==> src/rtl/int_perceptron_trainer.sv <==
// Fixed-point perceptron that learns its weights on chip from a stored training set.
// Latency: 2*N_SAMPLES+1 cycles per epoch during training; inference is registered with 1 cycle of latency and never stalls.
// Backpressure: none; while busy, start, smp_wr, w_wr and inf_valid are dropped.
module int_perceptron_trainer #(
    parameter int TAM        = 16,
    parameter int FRAC       = 12,
    parameter int N_IN       = 2,
    parameter int N_SAMPLES  = 4,
    parameter int MAX_EPOCHS = 16,
    parameter int ETA_SHIFT  = 0,
    localparam int SW = (N_SAMPLES > 1) ? $clog2(N_SAMPLES) : 1,
    localparam int WW = $clog2(N_IN + 1),
    localparam int EW = $clog2(MAX_EPOCHS + 1)
) (
    input  logic                      clk,
    input  logic                      rst_n,
    input  logic                      smp_wr,
    input  logic [SW-1:0]             smp_idx,
    input  logic [N_IN*TAM-1:0]       smp_x,
    input  logic                      smp_d,
    input  logic                      w_wr,
    input  logic [WW-1:0]             w_idx,
    input  logic [TAM-1:0]            w_data,
    input  logic                      start,
    output logic                      busy,
    output logic                      done,
    output logic                      converged,
    output logic [EW-1:0]             epochs,
    output logic [(N_IN+1)*TAM-1:0]   w_out,
    input  logic                      inf_valid,
    input  logic [N_IN*TAM-1:0]       inf_x,
    output logic [TAM-1:0]            inf_y,
    output logic                      inf_y_valid
);
    localparam int PW = 2 * TAM;
    localparam int CW = $clog2(N_SAMPLES + 1);
    localparam logic signed [PW-1:0]  MAXV  = PW'((64'sd1 <<< (TAM - 1)) - 64'sd1);
    localparam logic signed [PW-1:0]  MINV  = -MAXV - PW'(1);
    localparam logic signed [TAM-1:0] ONE_T = TAM'(1 << FRAC);

    localparam logic [2:0] S_IDLE   = 3'd0;
    localparam logic [2:0] S_EVAL   = 3'd1;
    localparam logic [2:0] S_UPDATE = 3'd2;
    localparam logic [2:0] S_CHECK  = 3'd3;
    localparam logic [2:0] S_FIN    = 3'd4;

    function automatic logic signed [TAM-1:0] sat(input logic signed [PW-1:0] a);
        logic signed [PW-1:0] r;
        if (a > MAXV)      r = MAXV;
        else if (a < MINV) r = MINV;
        else               r = a;
        return r[TAM-1:0];
    endfunction

    // Products are saturated individually before accumulation so a single
    // huge term cannot wrap the running sum.
    function automatic logic signed [TAM-1:0] neuron(input logic [(N_IN+1)*TAM-1:0] wv,
                                                     input logic [N_IN*TAM-1:0]     xv);
        logic signed [PW-1:0]  acc;
        logic signed [PW-1:0]  p;
        logic signed [TAM-1:0] t;
        t   = wv[TAM-1:0];
        acc = PW'(t);
        for (int k = 0; k < N_IN; k++) begin
            p   = $signed(wv[(k+1)*TAM +: TAM]) * $signed(xv[k*TAM +: TAM]);
            p   = p >>> FRAC;
            t   = sat(p);
            acc = acc + PW'(t);
        end
        return sat(acc);
    endfunction

    function automatic logic signed [TAM-1:0] upd(input logic signed [TAM-1:0] base,
                                                  input logic signed [TAM-1:0] x,
                                                  input logic                  neg);
        logic signed [TAM-1:0] dlt;
        logic signed [PW-1:0]  sum;
        dlt = x >>> ETA_SHIFT;
        sum = neg ? (PW'(base) - PW'(dlt)) : (PW'(base) + PW'(dlt));
        return sat(sum);
    endfunction

    logic [2:0]                 state;
    logic [SW-1:0]              s;
    logic [CW-1:0]              err_cnt;
    logic                       err_nz;
    logic                       err_neg;
    logic [(N_IN+1)*TAM-1:0]    w_q;
    logic [(N_IN+1)*TAM-1:0]    w_upd;
    logic [N_IN*TAM-1:0]        mem_x [N_SAMPLES];
    logic                       mem_d [N_SAMPLES];
    logic [N_IN*TAM-1:0]        cur_x;
    logic                       cur_d;
    logic signed [TAM-1:0]      eval_v;
    logic signed [TAM-1:0]      inf_v;
    logic                       idle;

    assign idle   = (state == S_IDLE);
    assign cur_x  = mem_x[s];
    assign cur_d  = mem_d[s];
    assign eval_v = neuron(w_q, cur_x);
    assign inf_v  = neuron(w_q, inf_x);
    assign w_out  = w_q;

    always_comb begin
        w_upd = w_q;
        w_upd[TAM-1:0] = upd(w_q[TAM-1:0], ONE_T, err_neg);
        for (int k = 1; k <= N_IN; k++)
            w_upd[k*TAM +: TAM] = upd(w_q[k*TAM +: TAM], cur_x[(k-1)*TAM +: TAM], err_neg);
    end

    // Training memory has no reset so a stored set survives a reset.
    always_ff @(posedge clk) begin
        if (idle && smp_wr && (int'(smp_idx) < N_SAMPLES)) begin
            mem_x[smp_idx] <= smp_x;
            mem_d[smp_idx] <= smp_d;
        end
    end

    always_ff @(posedge clk) begin
        if (!rst_n) begin
            state     <= S_IDLE;
            w_q       <= '0;
            busy      <= 1'b0;
            done      <= 1'b0;
            converged <= 1'b0;
            epochs    <= '0;
            s         <= '0;
            err_cnt   <= '0;
            err_nz    <= 1'b0;
            err_neg   <= 1'b0;
        end else begin
            done <= 1'b0;
            case (state)
                S_IDLE: begin
                    if (w_wr && (int'(w_idx) <= N_IN))
                        w_q[w_idx*TAM +: TAM] <= w_data;
                    if (start) begin
                        state     <= S_EVAL;
                        s         <= '0;
                        err_cnt   <= '0;
                        epochs    <= '0;
                        converged <= 1'b0;
                        busy      <= 1'b1;
                    end
                end
                S_EVAL: begin
                    // y = ONE when v >= 0; a miss with y = ONE means d = 0, i.e. e = -1
                    err_nz  <= (cur_d != ~eval_v[TAM-1]);
                    err_neg <= ~eval_v[TAM-1];
                    state   <= S_UPDATE;
                end
                S_UPDATE: begin
                    if (err_nz) begin
                        w_q     <= w_upd;
                        err_cnt <= err_cnt + CW'(1);
                    end
                    if (s == SW'(N_SAMPLES - 1)) begin
                        state <= S_CHECK;
                    end else begin
                        s     <= s + SW'(1);
                        state <= S_EVAL;
                    end
                end
                S_CHECK: begin
                    epochs <= epochs + EW'(1);
                    if (err_cnt == '0) begin
                        converged <= 1'b1;
                        state     <= S_FIN;
                    end else if (epochs + EW'(1) == EW'(MAX_EPOCHS)) begin
                        converged <= 1'b0;
                        state     <= S_FIN;
                    end else begin
                        err_cnt <= '0;
                        s       <= '0;
                        state   <= S_EVAL;
                    end
                end
                S_FIN: begin
                    done  <= 1'b1;
                    busy  <= 1'b0;
                    state <= S_IDLE;
                end
                default: state <= S_IDLE;
            endcase
        end
    end

    always_ff @(posedge clk) begin
        if (!rst_n) begin
            inf_y       <= '0;
            inf_y_valid <= 1'b0;
        end else begin
            inf_y_valid <= inf_valid && idle;
            if (inf_valid && idle)
                inf_y <= inf_v[TAM-1] ? '0 : ONE_T;
        end
    end
endmodule

==> config.mk <==
export PLATFORM = ihp-sg13g2
export DESIGN_NAME = int_perceptron_trainer
export DESIGN_NICKNAME = d
export VERILOG_FILES = /design/src/rtl/int_perceptron_trainer.sv
export SDC_FILE = /design/constraint.sdc
export NUM_CORES = 2
export LEC_CHECK = 0
export BUFFER_PORTS_ARGS = -buffer_cell sg13g2_buf_2
export CAP_MARGIN = 40
export CORE_UTILIZATION = 35
export CTS_BUF_LIST = sg13g2_buf_8 sg13g2_buf_16
export CTS_CLUSTER_SIZE = 8
export DETAILED_ROUTE_END_ITERATION = 12
export PLACE_DENSITY_LB_ADDON = 0.3
export SKIP_CTS_REPAIR_TIMING = 1
export SLEW_MARGIN = 10
export SYNTH_ARGS = -nofsm -noshare
export SYNTH_HDL_FRONTEND = slang
export SYNTH_SLANG_ARGS = --single-unit
==> constraint.sdc <==
create_clock -name clk -period 5.8 [get_ports clk]
set_clock_uncertainty 0.1 [all_clocks]
set_input_delay 0.29 -clock clk [delete_from_list [all_inputs] [get_ports clk]]
set_output_delay 0.29 -clock clk [all_outputs]
set_load 0.05 [all_outputs]
==> ihp-sg13g2_excerpts/config.mk <==
# Excerpt of ihp-sg13g2/config.mk
# The design's config.mk overrides what is set with ?=.
export DONT_USE_CELLS += \
sg13g2_lgcp_1 \
sg13g2_sighold \
sg13g2_slgcp_1 \
sg13g2_dfrbp_2
export MIN_ROUTING_LAYER    ?= Metal2
export MAX_ROUTING_LAYER    ?= Metal5
==> ihp-sg13g2_excerpts/tech.lef <==
# Excerpt of ihp-sg13g2/lef/sg13g2_tech.lef
LAYER Metal1
  TYPE ROUTING ;
  DIRECTION HORIZONTAL ;
  PITCH 0.42 ;
  WIDTH 0.16 ;
END Metal1
LAYER Metal2
  TYPE ROUTING ;
  DIRECTION VERTICAL ;
  PITCH 0.48 ;
  WIDTH 0.20 ;
END Metal2
LAYER Metal3
  TYPE ROUTING ;
  DIRECTION HORIZONTAL ;
  PITCH 0.42 ;
  WIDTH 0.20 ;
END Metal3
LAYER Metal4
  TYPE ROUTING ;
  DIRECTION VERTICAL ;
  PITCH 0.48 ;
  WIDTH 0.20 ;
END Metal4
LAYER Metal5
  TYPE ROUTING ;
  DIRECTION HORIZONTAL ;
  PITCH 0.42 ;
  WIDTH 0.20 ;
END Metal5
# Excerpt of ihp-sg13g2/lef/sg13g2_stdcell.lef
SITE CoreSite
  CLASS CORE ;
  SIZE 0.48 BY 3.78 ;
END CoreSite
==> ihp-sg13g2_excerpts/setRC.tcl <==
# Excerpt of ihp-sg13g2/setRC.tcl
# Resistance in kohm and capacitance in pF, per um of wire. Final timing uses extracted values instead.
set_layer_rc -layer Metal2 -resistance 2.53519E-03 -capacitance 1.69121E-04
set_layer_rc -layer Metal3 -resistance 1.54329E-03 -capacitance 1.82832E-04
set_layer_rc -layer Metal4 -resistance 6.31424E-04 -capacitance 1.66454E-04
set_layer_rc -layer Metal5 -resistance 6.84051E-04 -capacitance 8.57431E-05
set_wire_rc -signal -resistance 2.07259E-03 -capacitance 1.73072E-04
set_wire_rc -clock -resistance 2.48603E-03 -capacitance 1.44812E-04
==> ihp-sg13g2_excerpts/cells.lib <==
/* Excerpt of the cell library that the flow read, with its values unchanged. Cells: for some kinds
   of gate, the type with the most total area after synthesis. It also covers part of the worst
   setup path after synthesis. Some of that path's arcs have their delay table, with only the index
   points near the path's slews and loads. Where several tables fit an arc's edges, the slowest sets
   its delay; tables that set no delay on this path are left out. Other cells, attributes and tables
   are omitted. */
/* ihp-sg13g2/lib/sg13g2_stdcell_typ_1p20V_25C.lib */
library (sg13g2_stdcell_typ_1p20V_25C) {
  delay_model : table_lookup;
  capacitive_load_unit (1,pf);
  leakage_power_unit : "1pW";
  time_unit : "1ns";
  voltage_unit : "1V";
  input_threshold_pct_fall : 50;
  input_threshold_pct_rise : 50;
  nom_temperature : 25;
  nom_voltage : 1.2;
  output_threshold_pct_fall : 50;
  output_threshold_pct_rise : 50;
  slew_lower_threshold_pct_fall : 20;
  slew_lower_threshold_pct_rise : 20;
  slew_upper_threshold_pct_fall : 80;
  slew_upper_threshold_pct_rise : 80;
  operating_conditions (sg13g2_stdcell_typ_1p20V_25C) {
    process : 1;
    temperature : 25;
    voltage : 1.2;
  }
  lu_table_template (TIMING_DELAY_7x7ds1) {
    variable_1 : input_net_transition;
    variable_2 : total_output_net_capacitance;
  }
  cell (sg13g2_a221oi_1) {
    area : 14.5152;
    pin (Y) {
      direction : "output";
      function : "!((A1*A2)+(B1*B2)+C1)";
      max_capacitance : 0.3;
      timing () {
        related_pin : "A2";
        timing_sense : negative_unate;
        timing_type : combinational;
        when : "(A1 * B1 * !B2 * !C1)";
        cell_rise (TIMING_DELAY_7x7ds1) {
          index_1 ("0.0186, 0.0966, 0.174");
          index_2 ("0.001, 0.0234");
          values ( \
            "0.118621, 0.318279", \
            "0.148888, 0.349803", \
            "0.16945, 0.373222" \
          );
        }
      }
    }
    pin (A1) {
      direction : "input";
      capacitance : 0.00296655;
    }
    pin (A2) {
      direction : "input";
      capacitance : 0.00300247;
    }
    pin (B1) {
      direction : "input";
      capacitance : 0.00292453;
    }
    pin (B2) {
      direction : "input";
      capacitance : 0.00302059;
    }
    pin (C1) {
      direction : "input";
      capacitance : 0.0028559;
    }
  }
  cell (sg13g2_buf_4) {
    area : 14.5152;
    pin (X) {
      direction : "output";
      function : "A";
      max_capacitance : 1.2;
      timing () {
        related_pin : "A";
        timing_sense : positive_unate;
        timing_type : combinational;
        cell_rise (TIMING_DELAY_7x7ds1) {
          index_1 ("0.0186, 0.0966");
          index_2 ("0.001, 0.0936, 0.156");
          values ( \
            "0.0708627, 0.146472, 0.190494", \
            "0.112562, 0.189354, 0.233147" \
          );
        }
      }
    }
    pin (A) {
      direction : "input";
      capacitance : 0.00370215;
    }
  }
  cell (sg13g2_dfrbpq_1) {
    area : 48.9888;
    cell_leakage_power : 510.516;
    pin (Q) {
      direction : "output";
      function : "IQ";
      max_capacitance : 0.3;
    }
    pin (CLK) {
      direction : "input";
      capacitance : 0.00276968;
    }
    pin (D) {
      direction : "input";
      capacitance : 0.00141962;
    }
    pin (RESET_B) {
      direction : "input";
      capacitance : 0.00508666;
    }
    ff (IQ,IQN) {
      clear : "RESET_B'";
      clocked_on : "CLK";
      next_state : "D";
    }
  }
  cell (sg13g2_nand2_1) {
    area : 7.2576;
    cell_leakage_power : 81.2456;
    pin (Y) {
      direction : "output";
      function : "!(A*B)";
      max_capacitance : 0.3;
      timing () {
        related_pin : "B";
        timing_sense : negative_unate;
        timing_type : combinational;
        cell_rise (TIMING_DELAY_7x7ds1) {
          index_1 ("0.0186, 0.0966");
          index_2 ("0.001, 0.0234");
          values ( \
            "0.0264791, 0.090237", \
            "0.0522366, 0.133473" \
          );
        }
      }
    }
    pin (A) {
      direction : "input";
      capacitance : 0.00288593;
    }
    pin (B) {
      direction : "input";
      capacitance : 0.00297812;
    }
  }
  cell (sg13g2_o21ai_1) {
    area : 9.072;
    cell_leakage_power : 126.64;
    pin (Y) {
      direction : "output";
      function : "!((A1+A2)*B1)";
      max_capacitance : 0.3;
    }
    pin (A1) {
      direction : "input";
      capacitance : 0.00337155;
    }
    pin (A2) {
      direction : "input";
      capacitance : 0.0033406;
    }
    pin (B1) {
      direction : "input";
      capacitance : 0.00320963;
    }
  }
  cell (sg13g2_or3_1) {
    area : 12.7008;
    pin (X) {
      direction : "output";
      function : "(A+B+C)";
      max_capacitance : 0.3;
      timing () {
        related_pin : "B";
        timing_sense : positive_unate;
        timing_type : combinational;
        cell_rise (TIMING_DELAY_7x7ds1) {
          index_1 ("0.0186, 0.0966");
          index_2 ("0.001, 0.0234, 0.039");
          values ( \
            "0.0619402, 0.128653, 0.172164", \
            "0.100845, 0.168181, 0.211721" \
          );
        }
      }
    }
    pin (A) {
      direction : "input";
      capacitance : 0.00259423;
    }
    pin (B) {
      direction : "input";
      capacitance : 0.00252763;
    }
    pin (C) {
      direction : "input";
      capacitance : 0.00240308;
    }
  }
  cell (sg13g2_xnor2_1) {
    area : 14.5152;
    cell_leakage_power : 194.767;
    pin (Y) {
      direction : "output";
      function : "!(A^B)";
      max_capacitance : 0.3;
    }
    pin (A) {
      direction : "input";
      capacitance : 0.00562179;
    }
    pin (B) {
      direction : "input";
      capacitance : 0.00508831;
    }
  }
  cell (sg13g2_xor2_1) {
    area : 14.5152;
    pin (X) {
      direction : "output";
      function : "(A^B)";
      max_capacitance : 0.3;
      timing () {
        related_pin : "B";
        timing_sense : positive_unate;
        timing_type : combinational;
        when : "!A";
        cell_rise (TIMING_DELAY_7x7ds1) {
          index_1 ("0.0186, 0.0966, 0.174");
          index_2 ("0.001, 0.0234");
          values ( \
            "0.0748588, 0.203347", \
            "0.106176, 0.236836", \
            "0.127468, 0.258204" \
          );
        }
      }
    }
    pin (A) {
      direction : "input";
      capacitance : 0.00574527;
    }
    pin (B) {
      direction : "input";
      capacitance : 0.00513561;
    }
  }
}
-- Word-level counts from Yosys, hierarchy flattened
Memory sizes are Yosys's and may differ from the RTL's. A register that Yosys moved wholly into a read port is not among the register bits.
Cells that the tools add are included.
- bits of input ports: 91
- bits in writable memories: 132
- memories: 2
- output and inout bits: 73
- flip-flop bits (word level): 83
- bits in latches: 0
- logic and storage cells: 139
- ROM bits: 0
- memories (memory ; depth ; width ; read ports ; clocked after memory_dff ; write ports ; line ; source):
    mem_x ; 4 ; 32 ; 1 ; 1 ; 1 ; 90 ; logic [N_IN*TAM-1:0] mem_x [N_SAMPLES];
    mem_d ; 4 ; 1 ; 1 ; 1 ; 1 ; 91 ; logic mem_d [N_SAMPLES];
- reductions and logical operators: 15
- equality and inequality tests: 14
- divide/modulo/power cells: 0
- multiply operators: 4
- $add $sub $neg: 14
- magnitude comparators: 19
- mux-type cells: 56
- bitwise logic cells: 1
- shift operators: 2
- operator list (operator ; count):
    2-to-1 mux 16 bit ; 18
    multiplier 16 x 16 -> 32 bit ; 4
    > comparator 32 x 16 -> 1 bit (second input constant) ; 3
    < comparator 32 x 16 -> 1 bit (second input constant) ; 3
    2-to-1 mux 32 bit ; 3
    2-to-1 mux 48 bit ; 2
    case mux 48 bit (2 select lines) ; 1
    > comparator 20 x 16 -> 1 bit (second input constant) ; 4
    < comparator 20 x 16 -> 1 bit (second input constant) ; 4
    adder 16 x 16 -> 17 bit ; 4
    bitwise mux 48 bit ; 1
    variable shift 16 x 34 -> 48 bit (first input constant) ; 1
    variable part select 16 x 34 -> 48 bit ; 1
    adder 17 x 16 -> 18 bit ; 2
    > comparator 18 x 16 -> 1 bit (second input constant) ; 2
    < comparator 18 x 16 -> 1 bit (second input constant) ; 2
    negator 6 -> 34 bit ; 1
    subtractor 16 x 16 -> 17 bit ; 2
    2-to-1 mux 3 bit ; 7
    2-to-1 mux 2 bit ; 9
    adder 16 x 14 -> 17 bit (second input constant) ; 1
    subtractor 16 x 14 -> 17 bit (second input constant) ; 1
    2-to-1 mux 13 bit ; 1
    case mux 3 bit (4 select lines) ; 1
    27 further kinds ; 47

-- Depth between registers and ports, before layout
- depth after elaboration: 11
- depth in mapped cells: 53
- depth with buffers taken out: 36

-- Worst setup path before layout
No wires, ideal clock.
- path kind: flip-flop to flip-flop
- start: register (tool-made name)
- end: register err_nz
- data arrival time: 5.307 ns
- period minus slack after synthesis: 5.532 ns
- path buffers: 14
- required time: 5.576 ns
- setup time: 0.124 ns
- setup slack: 0.268 ns
- cell stages (with the launch flop): 50
- cells stage by stage: dfrbpq_1 buf_16 buf_16 mux4_1 buf_4 buf_16 nand2_1 xor2_1 xnor2_1 xor2_1 xnor2_1 nand3_1 buf_2 nand4_1 buf_2 a21oi_1 a221oi_1 buf_4 (+14 left out) buf_2 a221oi_1 or3_1 buf_4 and2_1 buf_8 a21o_1 buf_4 xnor2_1 xnor2_1 a221oi_1 and4_1 or3_1 a21oi_2 o21ai_1 xor2_1 nand2_2 a21oi_2
- RTL lines (what ; line ; source):
    end signal, assigned ; 149 ; err_nz <= (cur_d != ~eval_v[TAM-1]);
    end, declared ; 86 ; logic err_nz;

-- Cells and area after synthesis, for the excerpt's cell types
- instances and area (library cell ; count ; area of all instances (µm²)):
    xnor2_1 ; 1586 ; 23021.1
    nand2_1 ; 1668 ; 12105.7
    o21ai_1 ; 1168 ; 10596.1
    dfrbpq_1 ; 202 ; 9895.7
    xor2_1 ; 524 ; 7606.0
    buf_4 ; 201 ; 2917.6
    a221oi_1 ; 166 ; 2409.5
    or3_1 ; 82 ; 1041.5
    types not in the excerpt (39) ; 6532 ; 65943.5
    all cells ; 12129 ; 135536.6

-- Cell delays on the worst setup path before layout
No wires, ideal clock.
- path kind: flip-flop to flip-flop
- clock arrival at the launching flip-flop: 0.0000 ns
- arcs (library cell ; arc ; edge in and out ; input transition (ns) ; output load (pF) ; cell delay (ns) ; output arrival (ns)):
    dfrbpq_1 ; CLK->Q ; rise->rise ; 0.0000 ; 0.0173 ; 0.1948 ; 0.1948
    buf_16 ; A->X ; rise->rise ; 0.0798 ; 0.1058 ; 0.1066 ; 0.3014
    buf_16 ; A->X ; rise->rise ; 0.0422 ; 0.0621 ; 0.0795 ; 0.3809
    mux4_1 ; S0->X ; rise->fall ; 0.0303 ; 0.0036 ; 0.2100 ; 0.5909
    buf_4 ; A->X ; fall->fall ; 0.0402 ; 0.0312 ; 0.0938 ; 0.6847
    buf_16 ; A->X ; fall->fall ; 0.0389 ; 0.0293 ; 0.0778 ; 0.7626
    nand2_1 ; B->Y ; fall->rise ; 0.0222 ; 0.0052 ; 0.0398 ; 0.8024
    xor2_1 ; B->X ; rise->rise ; 0.0351 ; 0.0051 ; 0.1051 ; 0.9075
    xnor2_1 ; B->Y ; rise->rise ; 0.0720 ; 0.0124 ; 0.1371 ; 1.0446
    xor2_1 ; A->X ; rise->rise ; 0.1364 ; 0.0103 ; 0.1768 ; 1.2214
    xnor2_1 ; B->Y ; rise->rise ; 0.1199 ; 0.0092 ; 0.1342 ; 1.3556
    nand3_1 ; A->Y ; rise->fall ; 0.1188 ; 0.0026 ; 0.0848 ; 1.4404
    (+26 left out) ; n/a ; n/a ; n/a ; n/a ; n/a ; n/a
    a21o_1 ; B1->X ; rise->rise ; 0.0304 ; 0.0039 ; 0.0665 ; 4.2141
    buf_4 ; A->X ; rise->rise ; 0.0324 ; 0.0178 ; 0.0919 ; 4.3061
    xnor2_1 ; B->Y ; rise->fall ; 0.0356 ; 0.0051 ; 0.0651 ; 4.3711
    xnor2_1 ; B->Y ; fall->fall ; 0.0534 ; 0.0030 ; 0.0943 ; 4.4654
    a221oi_1 ; A2->Y ; fall->rise ; 0.0423 ; 0.0025 ; 0.1415 ; 4.6069
    and4_1 ; C->X ; rise->rise ; 0.1048 ; 0.0026 ; 0.1721 ; 4.7790
    or3_1 ; B->X ; rise->rise ; 0.0377 ; 0.0058 ; 0.0857 ; 4.8647
    a21oi_2 ; A1->Y ; rise->fall ; 0.0364 ; 0.0033 ; 0.0474 ; 4.9121
    o21ai_1 ; A1->Y ; fall->rise ; 0.0380 ; 0.0083 ; 0.1254 ; 5.0375
    xor2_1 ; B->X ; rise->rise ; 0.1242 ; 0.0060 ; 0.1427 ; 5.1802
    nand2_2 ; B->Y ; rise->fall ; 0.0787 ; 0.0060 ; 0.0639 ; 5.2440
    a21oi_2 ; A2->Y ; fall->rise ; 0.0494 ; 0.0014 ; 0.0631 ; 5.3071
- data arrival time: 5.3071 ns
- required time: 5.5755 ns
- setup slack: 0.2684 ns

==> results_dict.tcl <==
set metrics [dict create \
    drive_above_1_share 0.0782 \
    rsz0062_at_grt "true" \
    worst_pin_slew_ns 0.853 \
    synth_most_common_cell "nand2_1" \
    cts_num_sinks 202 \
    drt-pass1-iter-count 5 \
    finalCritPeriodShare 1.07 \
    dieArea_mm2 0.432 \
    drt_iter0_markers 5478 \
    cp_max_fo 8 \
    critPathLaunchType "flop" \
    dpl_worst_slack_ns -0.537 \
    instances_no_fill 15100 \
    cap_viol_max_count 0 \
    io_buffers 148 \
    antenna_found_initial 10 \
    dp_hpwl_um 316000 \
    crit_arrival_ns 6.23 \
    synth_area_per_cell_um2 11.2 \
    status "complete, but fails checks" \
    dieHeight_um 657 \
    worstHoldStart "inf_valid" \
    crit_type "flop to flop" \
    violations "negative setup slack" \
    grt_max_degree 9 \
    reg2reg_slack_ns -0.39 \
    clockBufferDepth 3 \
    peakVddDrop_mv 6.02 \
    synth_top_cells_by_count "nand2_1, xnor2_1, o21ai_1" \
    clk_latency_ns 0.28 \
    max_stage_delay_ns 0.26 \
    drv_fanout 0 \
    p_per_area_mw_per_mm2 116 \
    finalMaxSlewViolations 0 \
    grt_use_total 0.104 \
    hold_viol 0 \
    num_antenna_cells 0 \
    rr_worst_depth 45 \
    cpMostUsedCell "o21ai_1" \
    initial_core_util 0.352 \
    cts_tree "done" \
    whs_path_depth 3 \
    overflow 0 \
    syn-instance-count 12100 \
    place.gp.congestion 0.522 \
    dieWidth_um 657 \
    coreArea_mm2 0.385 \
    synth_area_leaders "xnor2_1, nand2_1, o21ai_1" \
    htreeDepth 2 \
    vias_per_cell 5.77 \
    tapCellCount 0 \
    hold_path.class "primary input to flop" \
    wirelength_um 365000 \
    wl_per_cell_um 24.2 \
    ant_nets 0 \
    core.rowCount 164 \
    cts_made_buffers 31 \
    io_pins 164 \
    cp_slowest_cell "a221oi_1" \
    p_leak_nw 14800 \
    crit_required_ns 5.84 \
    dr_total_vias 87100 \
    maxClockFrequency_mhz 162 \
    area_growth_pct 16.4 \
    hold_end "inf_y_valid" \
    cts-root-buf "buf_16" \
    hold_slack_ns 0.133 \
    synth_top_area_share 0.170 \
    final_cell_area_mm2 0.158 \
    post-route-drc-count 0 \
    r2r-end "err_nz" \
    first_global_vias 82500 \
    maxSlewHeadroom 0.660 \
    grt_pass1_wl_um 547000 \
    setup_slack_ns -0.388 \
    yosys_warnings 1 \
    place_inst 14900 \
    synth_top_area_cell "xnor2_1" \
    finalCriticalPeriod_ns 6.19 \
    ys_seq_elements 202 \
    dpl_cell_area_mm2 0.154 \
    synth.distinct_cells 47 \
    ys_seq_area_frac 0.0730 \
    syn_area_mm2 0.136 \
    synth_top_flop_cell "dfrbpq_1" \
    finish.net_count 15200 \
    clk_pin_slew_ns 0.03 \
    setup_viol 3 \
    crit_path_end_kind "flop" \
]
==> cell type report <==
| class | instances | area, um2 |
|---|---|---|
| inverter | 285 | 1570 |
| multi-input combinational | 9863 | 105000 |
| tie | 217 | 1570 |
| fill | 25900 | 228000 |
| timing repair buffer | 4491 | 38100 |
| sequential | 202 | 9920 |
| clock buffer | 35 | 1540 |
==> worst max-delay path by stage <==
| stage | from | to | slack, ns | cells past startpoint |
|---|---|---|---|---|
| after floorplan | flop | err_nz | 0.27 | 49 |
| after global placement | flop | err_nz | -0.45 | 44 |
| after global routing | flop | err_nz | -0.76 | 46 |
| after CTS | flop | err_nz | -0.58 | 42 |
| final | flop | err_nz | -0.39 | 45 |
| after detailed placement | flop | err_nz | -0.54 | 42 |
==> logic make-up after synthesis <==
kind of cell | count (synthesis) | share of synthesized area
flip-flops | 202 | 0.0730
buffers and inverters | 2062 | 0.156
AO/OA/AOI/OAI | 2941 | 0.220
other | 2 | 0.000107
XOR/XNOR | 2110 | 0.226
AND/OR/NAND/NOR | 4543 | 0.284
multiplexers | 269 | 0.0412
==> power by group <==
part           total [mW]  switching [mW]  internal, mW
Combinational        14.6            8.01          6.58
Clock                1.34           0.471         0.853
Sequential           2.30           0.112          2.19
==> routing by layer <==
| metal | track usage | wire (um) | vias up |
|---|---|---|---|
| Metal3 | 0.172 | 161000 | 2398 |
| Metal4 | 0.00717 | 23900 | 53 |
| Metal1 | - | - | 45900 |
| Metal5 | 0.000560 | 783 | - |
| Metal2 | 0.245 | 179000 | 38800 |
==> state kept, by name, indices dropped and copies added (netlist names), 2 cells and up, named ones only <==
register  cells
mem_x       128
w_out        48
epochs        5
mem_d         4
err_cnt       3
state         3
s             2
==> critical path, delay by kind of cell, from the launching register on <==
kind	cells	cell delay, ns
compound gates	15	2.07
buf+inv	10	1.11
mux	2	0.35
xor+xnor	4	0.47
simple gates	14	1.77
flops	1	0.20
==> cells in the final DEF, fill, tap and decap left out, types with 89 or more instances in the layout <==
| master | n |
|---|---|
| buf_2 | 606 |
| xnor2_1 | 1586 |
| a22oi_1 | 408 |
| a21oi_1 | 774 |
| a21o_1 | 332 |
| nand3_1 | 288 |
| buf_8 | 202 |
| nand2_1 | 1658 |
| nor2b_1 | 155 |
| buf_4 | 97 |
| tiehi | 202 |
| inv_1 | 274 |
| nand2b_1 | 223 |
| nor2_1 | 833 |
| nand4_1 | 223 |
| xor2_1 | 524 |
| o21ai_1 | 1168 |
| dfrbpq_1 | 191 |
| a21oi_2 | 89 |
| mux2_1 | 224 |
| a221oi_1 | 166 |
| or2_1 | 248 |
| and2_1 | 321 |
| buf_1 | 3577 |
| nor3_1 | 166 |
==> per-stage QoR <==
step / setup TNS [ns] / utilization / power (mW)
5_1_grt: -2.15 / 0.409 / 19.8
6_report: -0.813 / 0.409 / 18.2
3_5_place_dp: -2.94 / 0.399 / 16.4
2_1_floorplan: 0 / - / 12.3
3_3_place_gp: -2.30 / 0.399 / 16.3
4_1_cts: -3.19 / 0.403 / 17.8
Note: power is estimated with default switching activity, not from simulation.
